**src/rtl/imem_program_loader.sv**
```systemverilog
`default_nettype none
// ============================================================================
// Module      : imem_program_loader
// Description : Boot-time loader for the instruction memory of the 8-bit
//               single-cycle core. Takes a byte stream over valid/ready:
//               one count byte (0 means 256) followed by high/low byte pairs.
//               Each pair is written as one 16-bit word at consecutive
//               addresses from 0. The core is held frozen until the image
//               is complete.
//               Optional feature macro: IMEM_LOADER_CHECKSUM_EN.
//               When it is defined, one trailing byte must equal the XOR of
//               all data bytes, or the load ends in the error state.
// Revision    : 1.0 - initial release
// ============================================================================
module imem_program_loader #(
    parameter int ADDR_W = 8,
    parameter int DEPTH  = 256
) (
    input  logic              clk,
    input  logic              rst_n,
    input  logic              start,
    input  logic              in_valid,
    input  logic [7:0]        in_byte,
    output logic              in_ready,
    output logic              imem_we,
    output logic [ADDR_W-1:0] imem_addr,
    output logic [15:0]       imem_wdata,
    output logic              cpu_hold,
    output logic              done,
    output logic              err
);

    // Remaining-word counter must hold DEPTH itself (a count byte of 0).
    localparam int CNT_W = $clog2(DEPTH) + 1;

    localparam logic [2:0] S_IDLE  = 3'd0;
    localparam logic [2:0] S_COUNT = 3'd1;
    localparam logic [2:0] S_HI    = 3'd2;
    localparam logic [2:0] S_LO    = 3'd3;
    localparam logic [2:0] S_WRITE = 3'd4;
    localparam logic [2:0] S_DONE  = 3'd5;
`ifdef IMEM_LOADER_CHECKSUM_EN
    localparam logic [2:0] S_ERR   = 3'd6;
    localparam logic [2:0] S_CHK   = 3'd7;
`endif

    logic [2:0]        state_q,  state_d;
    logic [ADDR_W-1:0] addr_q,   addr_d;
    logic [7:0]        hi_q,     hi_d;
    logic [7:0]        lo_q,     lo_d;
    logic [CNT_W-1:0]  remain_q, remain_d;
`ifdef IMEM_LOADER_CHECKSUM_EN
    logic [7:0]        ck_q,     ck_d;
`endif

    logic              xfer;
    logic [CNT_W-1:0]  count_decoded;

    // Byte acceptance is a pure function of the state so sources see a stable ready.
    always_comb begin
        in_ready = 1'b0;
        case (state_q)
            S_COUNT, S_HI, S_LO: in_ready = 1'b1;
`ifdef IMEM_LOADER_CHECKSUM_EN
            S_CHK:               in_ready = 1'b1;
`endif
            default:             in_ready = 1'b0;
        endcase
    end

    assign xfer = in_valid & in_ready;

    // A count byte of zero stands for a full memory image.
    assign count_decoded = (in_byte == 8'd0) ? CNT_W'(DEPTH) : CNT_W'(in_byte);

    // Registered-state outputs; imem_addr keeps its value between writes.
    assign imem_we    = (state_q == S_WRITE);
    assign imem_addr  = addr_q;
    assign imem_wdata = {hi_q, lo_q};
    assign done       = (state_q == S_DONE);
    assign cpu_hold   = (state_q != S_DONE);
`ifdef IMEM_LOADER_CHECKSUM_EN
    assign err        = (state_q == S_ERR);
`else
    assign err        = 1'b0;
`endif

    // Next-state and datapath update for the load sequence.
    always_comb begin
        state_d  = state_q;
        addr_d   = addr_q;
        hi_d     = hi_q;
        lo_d     = lo_q;
        remain_d = remain_q;
`ifdef IMEM_LOADER_CHECKSUM_EN
        ck_d     = ck_q;
`endif
        case (state_q)
            // IDLE, DONE and ERR all restart a fresh load on start.
            S_IDLE, S_DONE: begin
                if (start) begin
                    state_d  = S_COUNT;
                    addr_d   = '0;
                    remain_d = '0;
`ifdef IMEM_LOADER_CHECKSUM_EN
                    ck_d     = 8'd0;
`endif
                end
            end
`ifdef IMEM_LOADER_CHECKSUM_EN
            S_ERR: begin
                if (start) begin
                    state_d  = S_COUNT;
                    addr_d   = '0;
                    remain_d = '0;
                    ck_d     = 8'd0;
                end
            end
`endif
            S_COUNT: begin
                if (xfer) begin
                    remain_d = count_decoded;
                    state_d  = S_HI;
                end
            end
            S_HI: begin
                if (xfer) begin
                    hi_d    = in_byte;
`ifdef IMEM_LOADER_CHECKSUM_EN
                    ck_d    = ck_q ^ in_byte;
`endif
                    state_d = S_LO;
                end
            end
            S_LO: begin
                if (xfer) begin
                    lo_d    = in_byte;
`ifdef IMEM_LOADER_CHECKSUM_EN
                    ck_d    = ck_q ^ in_byte;
`endif
                    state_d = S_WRITE;
                end
            end
            S_WRITE: begin
                // Address wraps naturally at DEPTH since DEPTH == 2**ADDR_W.
                addr_d   = addr_q + ADDR_W'(1);
                remain_d = remain_q - CNT_W'(1);
                if (remain_q == CNT_W'(1)) begin
`ifdef IMEM_LOADER_CHECKSUM_EN
                    state_d = S_CHK;
`else
                    state_d = S_DONE;
`endif
                end else begin
                    state_d = S_HI;
                end
            end
`ifdef IMEM_LOADER_CHECKSUM_EN
            S_CHK: begin
                if (xfer) begin
                    state_d = (in_byte == ck_q) ? S_DONE : S_ERR;
                end
            end
`endif
            default: begin
                state_d = S_IDLE;
            end
        endcase
    end

    // State and datapath registers with synchronous active-low reset.
    always_ff @(posedge clk) begin
        if (!rst_n) begin
            state_q  <= S_IDLE;
            addr_q   <= '0;
            hi_q     <= 8'd0;
            lo_q     <= 8'd0;
            remain_q <= '0;
        end else begin
            state_q  <= state_d;
            addr_q   <= addr_d;
            hi_q     <= hi_d;
            lo_q     <= lo_d;
            remain_q <= remain_d;
        end
    end

`ifdef IMEM_LOADER_CHECKSUM_EN
    // Running XOR of the data bytes of the current image.
    always_ff @(posedge clk) begin
        if (!rst_n) begin
            ck_q <= 8'd0;
        end else begin
            ck_q <= ck_d;
        end
    end
`endif

endmodule
`default_nettype wire

```
**config.mk**
```make
export PLATFORM = ihp-sg13g2
export DESIGN_NAME = imem_program_loader
export DESIGN_NICKNAME = d
export VERILOG_FILES = /design/src/rtl/imem_program_loader.sv
export SDC_FILE = /design/constraint.sdc
export NUM_CORES = 1
export LEC_CHECK = 0
export BUFFER_PORTS_ARGS = -buffer_cell sg13g2_buf_2
export CAP_MARGIN = 20
export CORE_MARGIN = 20
export CORE_UTILIZATION = 37
export CTS_CLUSTER_DIAMETER = 200
export DETAILED_ROUTE_END_ITERATION = 7
export PLACE_DENSITY_LB_ADDON = 0.2
export SLEW_MARGIN = 20
export SYNTH_ARGS = -nofsm -noshare
export SYNTH_HDL_FRONTEND = slang
export SYNTH_SLANG_ARGS = --single-unit
```
**constraint.sdc**
```tcl
create_clock -name clk -period 1.3 [get_ports clk]
set_input_delay 0.065 -clock clk [delete_from_list [all_inputs] [get_ports clk]]
set_output_delay 0.065 -clock clk [all_outputs]
set_load 0.1 [all_outputs]
```
==> results of run 1 <==
## kinds of logic (layout without fill, tap and decap cells)
| group | Yosys count | in the layout | share of synthesized area, % |
|---|---|---|---|
| buffers and inverters | 19 | 77 | 6.09 |
| DFF | 36 | 36 | 48.5 |
| other | 2 | 37 | 0.399 |
| and+or+nand+nor | 96 | 96 | 24.7 |
| xor gates and xnor gates | 7 | 7 | 2.79 |
| AOI/OAI and AO/OA | 63 | 63 | 16.5 |
| muxes | 2 | 2 | 0.998 |
## power by group through the flow
stage	Sequential, µW	Combinational [µW]	Clock [µW]
2_1_floorplan	1620	240	0
3_3_place_gp	1580	343	0
3_5_place_dp	1580	343	0
4_1_cts	1560	344	583
5_1_grt	1560	379	627
6_report	1560	348	565
## synthesized netlist by cell type, drive strengths merged
cell type	instances	area [µm²]
dfrbpq	36	1760
a21oi	34	314
nand2	24	178
nand2b	20	187
o21ai	20	181
nor2	18	138
buf	11	172
inv	8	49.0
xor2	7	102
a22oi	6	65.1
and2	5	45.4
nor2b	5	52.6
nor3	5	67.1
nor4	5	65.3
nand4	4	43.5
a21o	2	25.4
and4	2	29.0
mux2	2	36.3
nand3	2	18.1
or3	2	25.4
a221oi	1	14.5
and3	1	12.7
nand3b	1	12.7
or2	1	9.07
or4	1	14.5
tiehi	1	7.26
tielo	1	7.26
## worst register-to-register path: cells and delay by family (launching register included)
| kind | cells | stage delay, ns |
|---|---|---|
| AO/OA/AOI/OAI | 2 | 0.21 |
| flip-flops | 1 | 0.21 |
| AND/OR/NAND/NOR | 3 | 0.44 |
| buffers and inverters | 1 | 0.19 |
## cell usage in the layout (no fill, tap or decap), drive strengths merged, types with 4 or more instances in the layout
master and instances:
buf 65, nor2b 5, a21oi 34, a22oi 6
nand2 24, nand4 4, and2 5, o21ai 20
inv 12, xor2 7, dfrbpq 36, nor2 18
nand2b 20, nor3 5, nor4 5, tiehi 36
## per-layer routing
| metal | share of wire [%] | up-vias |
|---|---|---|
| Metal4 | 1.0 | 0 |
| Metal3 | 46 | 21 |
| Metal5 | 0 | - |
| Metal2 | 53 | 816 |
| Metal1 | - | 946 |
## final timing paths
kind                     from     endpoint
setup / recovery   state_q[2]  remain_q[7]
hold / removal          rst_n   state_q[2]
setup reg to reg   state_q[2]  remain_q[7]
hold reg to reg   remain_q[8]  remain_q[8]
## flip-flops by register name, summed over array words and instances, names as in the netlist
signal and flops:
hi_q 8, imem_addr 8, lo_q 8, remain_q 9, state_q 3
## area by class of cell
cell class                      count  area share (%)
Sequential cell                    36            40.5
Multi-Input combinational cell    168            37.6
Timing Repair Buffer               53            10.5
Tie cell                           37            6.15
Clock buffer                       12            3.49
Inverter                            8            1.25
Clock inverter                      4           0.499
## through the flow
step	setup TNS, ns	hold slack [ns]
after floorplan	-0.519	0.152
after global placement	0	0.253
after detailed placement	0	0.256
after CTS	0	0.0105
after global routing	0	0.00344
final	0	0.0201
==> out/results.tsv, run 1 <==
stage	metric	value	unit
sta	Slew Viols, Final	0	
drt	vias	1783	
cells_and_area	Filler Cell Count	595	
drt	WL/cell	22.9	µm
critical_path	Req. time, crit path	1.40	ns
placed_design	Final GP Congestion	0.488	
cells_and_area	Post-Layout Cell Count	318	
worst_hold_path	Hold Crit Depth	2	
clock_network	post_cts resized	0	
clock_network	H-tree lvl count	3	
global_route	GRT overflow	0	
critical_path	crit-path max FO	8	
logic_synthesis	Cells after Synth	225	
power_and_ir_drop	Reg power frac	63.1	%
placed_design	pre-CTS setup slack	0.150	ns
clock_network	Post CTS Setup Buffer Count	0	
sta	final clock skew	0.00739	ns
drt	Vias/cell	5.61	
flow_run	maxcap violations	0	
cells_and_area	final design area excluding fillers	0.00437	mm²
global_route	Metal4 GRT Util	0	%
sta	Worst Slack Setup Final	0.123	ns
clock_network	Root Buffer	buf_4	
global_route	vias in the first global route	1894	
critical_path	R2R cell count	6	
logic_synthesis	synth warn	1	
drt	Routed Metal3 length	3320	µm
logic_synthesis	Yosys reg bits	36	
sta	unrepaired setup endpoints after global routing	no	
logic_synthesis	Syn Area/Cell	16.2	µm²
sta	Tmin final	1.18	ns
power_and_ir_drop	Comb power frac	14.1	%
critical_path	cells along the critical path	nand2b_1 -> nor2_2 -> buf_1 -> a21o_1 -> a21oi_1 -> nor3_1	
critical_path	cell family with most CP delay	simple AND/OR/NAND/NOR gates	
drt	WL Metal2	3900	µm
global_route	GR Util All Layers	5.53	%
clock_network	CTS tree	done	
cells_and_area	Area Growth Syn to Fin	20.1	%
placed_design	cell count after placement	302	
drt	detailed-route DRC error count	0	
critical_path	CP peak stage delay	0.23	ns
critical_path	Critical Path Start Type	register	
power_and_ir_drop	sw frac	21.7	%
critical_path	crit path kind	register to register	
critical_path	WP buf/inv	1	
clock_network	CTS Hold Bufs	0	
global_route	pin count of the biggest net entering global routing	9	
critical_path	cell depth of the worst setup path	6	
logic_synthesis	Unique masters post-synth	38	
power_and_ir_drop	clock group share of total power	22.8	%
power_and_ir_drop	Power Total	2480	µW
floorplanning	Starting Density	38.9	%
placed_design	Buffers on Ports	39	
floorplanning	# Taps	0	
clock_network	Num Clock Sinks	36	
clock_network	CTS clk-pin slew, worst paths	0.05	ns
critical_path	R2R Setup Slk	0.12	ns
clock_network	total CTS buffers	9	
cells_and_area	share of post-route cells with drive strength above 1	20.8	%
sta	max-fanout violation count	0	
drt	initial detailed-routing violation count	119	
power_and_ir_drop	Leak Pwr	0.322	µW
sta	Setup-failing EPs final	0	
drt	WL final	7290	µm
cells_and_area	fin util	46.7	%
sta	Slew @ Worst Pin	0.273	ns
floorplanning	Die X	139	µm
logic_synthesis	area of the mapped netlist	0.00364	mm²
worst_hold_path	worst min path class	input port to register	
placed_design	DP Wirelength	5720	µm
drt	drt pass-1 iters	4	
cells_and_area	Multi-input gate area	0.00164	mm²
clock_network	Clock Latency Late Sink	0.23	ns
drt	post-route ant nets	0	
critical_path	capturing element type of the critical path	register	
cells_and_area	final net count	325	
global_route	Most Crowded Layer GR	Metal2	
sta	fmax	849	MHz
power_and_ir_drop	P_int	1940	µW
power_and_ir_drop	Peak VDD IR	0.00459	V
critical_path	Worst Path Arrival	1.28	ns
clock_network	Clock Path Buffers	2	
power_and_ir_drop	Switch Pwr	538	µW
floorplanning	Die Footprint	0.0194	mm²
floorplanning	die height	139	µm
global_route	first-pass GRT wire length	11800	µm
placed_design	dpl cell area	0.00419	mm²
floorplanning	core area	0.00934	mm²
global_route	Metal2 GRT Util	13.9	%
floorplanning	Rows	25	
global_route	initial antenna violation count	0	
status	status	finished clean	
sta	relative slew slack	89.1	%
cells_and_area	# diodes	0	
sta	Final period util	90.6	%
sta	Final Hold Fails	0	
critical_path	critical path's slowest cell	nand2b_1	
floorplanning	num ports	41	
global_route	grt Metal3 use	8.82	%
logic_synthesis	sequential area share after synthesis	48.5	%
power_and_ir_drop	Pwr Density	567	mW/mm²
cells_and_area	FF+latch area	0.00177	mm²
drt	DR WL Metal4	73	µm
No activity file was read; power rests on OpenSTA's default activity.
==> run 2: changes to the inputs <==
- CTS_BUF_LIST: default -> sg13g2_buf_8
==> run 2 against run 1 <==
  * Sequential power barely moved
  * First-iteration DRC count is 36% higher
  * Worst setup slack improved by 0.0058 ns
  * Global-route usage about the same
  * Critical endpoint unchanged
  * Via count increased by 0.56%
  * Non-clock buffer count unchanged
  * Clock skew is 0.0029 ns lower
  * Design area rose by 1.7%
  * Die area is the same
  * Clock power grew 50%
==> out/results.tsv, run 2 (synthesized netlist as in run 1, its figures left out) <==
stage	metric	value	unit	change
status	status	finished clean		unchanged
placed_design	cell count after placement	302		unchanged
drt	Vias/cell	5.64		was 5.61
sta	Slew Viols, Final	0		unchanged
floorplanning	Starting Density	38.9	%	unchanged
drt	drt pass-1 iters	4		unchanged
critical_path	CP peak stage delay	0.23	ns	about the same
cells_and_area	fin util	47.5	%	was 46.7%
power_and_ir_drop	Reg power frac	56.7	%	was 63.1%
sta	WHS	0.0775	ns	was 0.0201 ns
cells_and_area	max reg flops	9		unchanged
global_route	GR Util All Layers	5.52	%	was 5.53%
critical_path	reg-to-reg endpoint	remain_q[7]		unchanged
floorplanning	# Taps	0		unchanged
critical_path	cell family with most CP delay	simple AND/OR/NAND/NOR gates		unchanged
placed_design	dpl cell area	0.00419	mm²	unchanged
clock_network	CTS clk-pin slew, worst paths	0.03	ns	was 0.05 ns
global_route	initial antenna violation count	0		unchanged
critical_path	cells along the critical path	nand2b_1 -> nor2_2 -> buf_1 -> a21o_1 -> a21oi_1 -> nor3_1		unchanged
critical_path	crit-path max FO	8		unchanged
placed_design	Final GP Congestion	0.488		unchanged
sta	Slew @ Worst Pin	0.275	ns	was 0.273 ns
sta	final clock skew	0.00447	ns	was 0.00739 ns
power_and_ir_drop	Leak Pwr	0.321	µW	was 0.322 µW
drt	WL final	7290	µm	about the same
global_route	vias in the first global route	1900		was 1,894
critical_path	WP buf/inv	1		unchanged
critical_path	Req. time, crit path	1.34	ns	was 1.40 ns
floorplanning	Die Footprint	0.0194	mm²	unchanged
clock_network	Num Clock Sinks	36		unchanged
global_route	GRT overflow	0		unchanged
critical_path	critical path's slowest cell	nand2b_1		unchanged
clock_network	H-tree lvl count	3		unchanged
critical_path	reg2reg start	state_q[2]		unchanged
power_and_ir_drop	Comb power frac	12.6	%	was 14.1%
clock_network	post_cts resized	0		unchanged
power_and_ir_drop	Switch Pwr	586	µW	was 538 µW
clock_network	Clock Path Buffers	2		unchanged
critical_path	R2R cell count	6		unchanged
worst_hold_path	Hold EP	imem_addr[0]		was state_q[2]
worst_hold_path	worst min path class	input port to register		unchanged
critical_path	Worst Path Arrival	1.21	ns	was 1.28 ns
placed_design	Buffers on Ports	39		unchanged
drt	detailed-route DRC error count	0		unchanged
floorplanning	die height	139	µm	unchanged
floorplanning	core area	0.00934	mm²	unchanged
flow_run	maxcap violations	0		unchanged
drt	post-route ant nets	0		unchanged
sta	Final period util	90.1	%	was 90.6%
sta	unrepaired setup endpoints after global routing	no		unchanged
power_and_ir_drop	clock group share of total power	30.7	%	was 22.8%
floorplanning	Rows	25		unchanged
global_route	pin count of the biggest net entering global routing	9		unchanged
worst_hold_path	Hold Crit Depth	3		was 2
drt	WL Metal2	3820	µm	was 3900 µm
critical_path	R2R Setup Slk	0.13	ns	was 0.12 ns
floorplanning	num ports	41		unchanged
drt	WL/cell	22.9	µm	about the same
power_and_ir_drop	Peak VDD IR	0.00442	V	was 0.00459 V
global_route	first-pass GRT wire length	11800	µm	unchanged
critical_path	crit path kind	register to register		unchanged
clock_network	CTS Hold Bufs	0		unchanged
worst_hold_path	Worst Min Path Start	rst_n		unchanged
power_and_ir_drop	sw frac	21.2	%	was 21.7%
clock_network	Root Buffer	buf_8		was buf_4
sta	Tmin final	1.17	ns	was 1.18 ns
drt	DR top layer	Metal4		unchanged
cells_and_area	Most flops, register	remain_q		unchanged
cells_and_area	commonest non-fill, non-tap cell in the layout	buf_2		unchanged
cells_and_area	final net count	325		unchanged
placed_design	DP Wirelength	5720	µm	unchanged
sta	Worst Slack Setup Final	0.128	ns	was 0.123 ns
clock_network	CTS tree	done		unchanged
sta	max-fanout violation count	0		unchanged
drt	initial detailed-routing violation count	162		was 119
clock_network	Post CTS Setup Buffer Count	0		unchanged
critical_path	Crit. Startpoint	state_q[2]		unchanged
sta	fmax	853	MHz	was 849 MHz
critical_path	capturing element type of the critical path	register		unchanged
drt	Routed Metal3 length	3310	µm	was 3320 µm
sta	Final Hold Fails	0		unchanged
drt	DR WL Metal4	158	µm	was 73 µm
cells_and_area	share of post-route cells with drive strength above 1	20.8	%	unchanged
cells_and_area	most frequent cells in the layout	buf_2, tiehi, dfrbpq_1		unchanged
placed_design	pre-CTS setup slack	0.150	ns	unchanged
clock_network	Clock Latency Late Sink	0.17	ns	was 0.23 ns
cells_and_area	Area Growth Syn to Fin	22.2	%	was 20.1%
power_and_ir_drop	P_int	2180	µW	was 1940 µW
cells_and_area	final design area excluding fillers	0.00444	mm²	was 0.00437 mm²
power_and_ir_drop	Pwr Density	622	mW/mm²	was 567 mW/mm²
sta	Setup-failing EPs final	0		unchanged
sta	relative slew slack	89.1	%	about the same
clock_network	total CTS buffers	9		unchanged
floorplanning	Die X	139	µm	unchanged
critical_path	Critical Path Start Type	register		unchanged
cells_and_area	Post-Layout Cell Count	318		unchanged
cells_and_area	# diodes	0		unchanged
drt	vias	1793		was 1,783
==> run 2: cell types whose count changed in the layout (fill, tap and decap cells not counted), sizes merged <==
cell  before  now
buf       65   62
inv       12   15
==> run 2: worst max path at each step <==
| stage | endpoint | slack [ns] | depth (start not counted) |
|---|---|---|---|
| 2_1_floorplan | state_q[2] | -0.41 | 6 |
| 3_5_place_dp | remain_q[7] | 0.15 | 6 |
| 4_1_cts | remain_q[7] | 0.14 | 6 |
| 5_1_grt | remain_q[7] | 0.04 | 6 |
| 3_3_place_gp | imem_addr[7] | 0.18 | 6 |
| 6_report | remain_q[7] | 0.13 | 6 |
==> run 2: routing by layer <==
layer   global-route usage, %  vias to the layer above
Metal1                      -                      951
Metal2                   13.9                      805
Metal3                   8.79                       37
Metal4                      0                        0
Metal5                      0                        -
==> run 2: per-stage QoR <==
stage | TNS [ns] | total power (µW)
final | 0 | 2760
after global routing | 0 | 2860
after CTS | 0 | 2780
after detailed placement | 0 | 1920
after global placement | 0 | 1920
after floorplan | -0.519 | 1860
==> run 2: area by class of cell <==
class                           count  area (µm²)
Tie cell                           37         269
Multi-Input combinational cell    168        1640
Clock buffer                        9         212
Clock inverter                      7        38.1
Sequential cell                    36        1770
Timing Repair Buffer               53         457
Fill cell                         589        4900
Inverter                            8        54.4
==> run 2: worst register-to-register path, stage by stage, from the launching register on <==
cell      delay (ns)
dfrbpq_2        0.20
nand2b_1        0.23
nor2_2          0.12
buf_1           0.19
a21o_1          0.15
a21oi_1         0.06
nor3_1          0.09
==> run 2: power by group through the flow <==
| stage | Clock (µW) | Combinational, µW | Sequential, µW |
|---|---|---|---|
| finish | 849 | 347 | 1570 |
| global placement | 0 | 343 | 1580 |
| floorplan | 0 | 240 | 1620 |
| detailed placement | 0 | 343 | 1580 |
| global route | 910 | 379 | 1570 |
| CTS | 865 | 344 | 1570 |
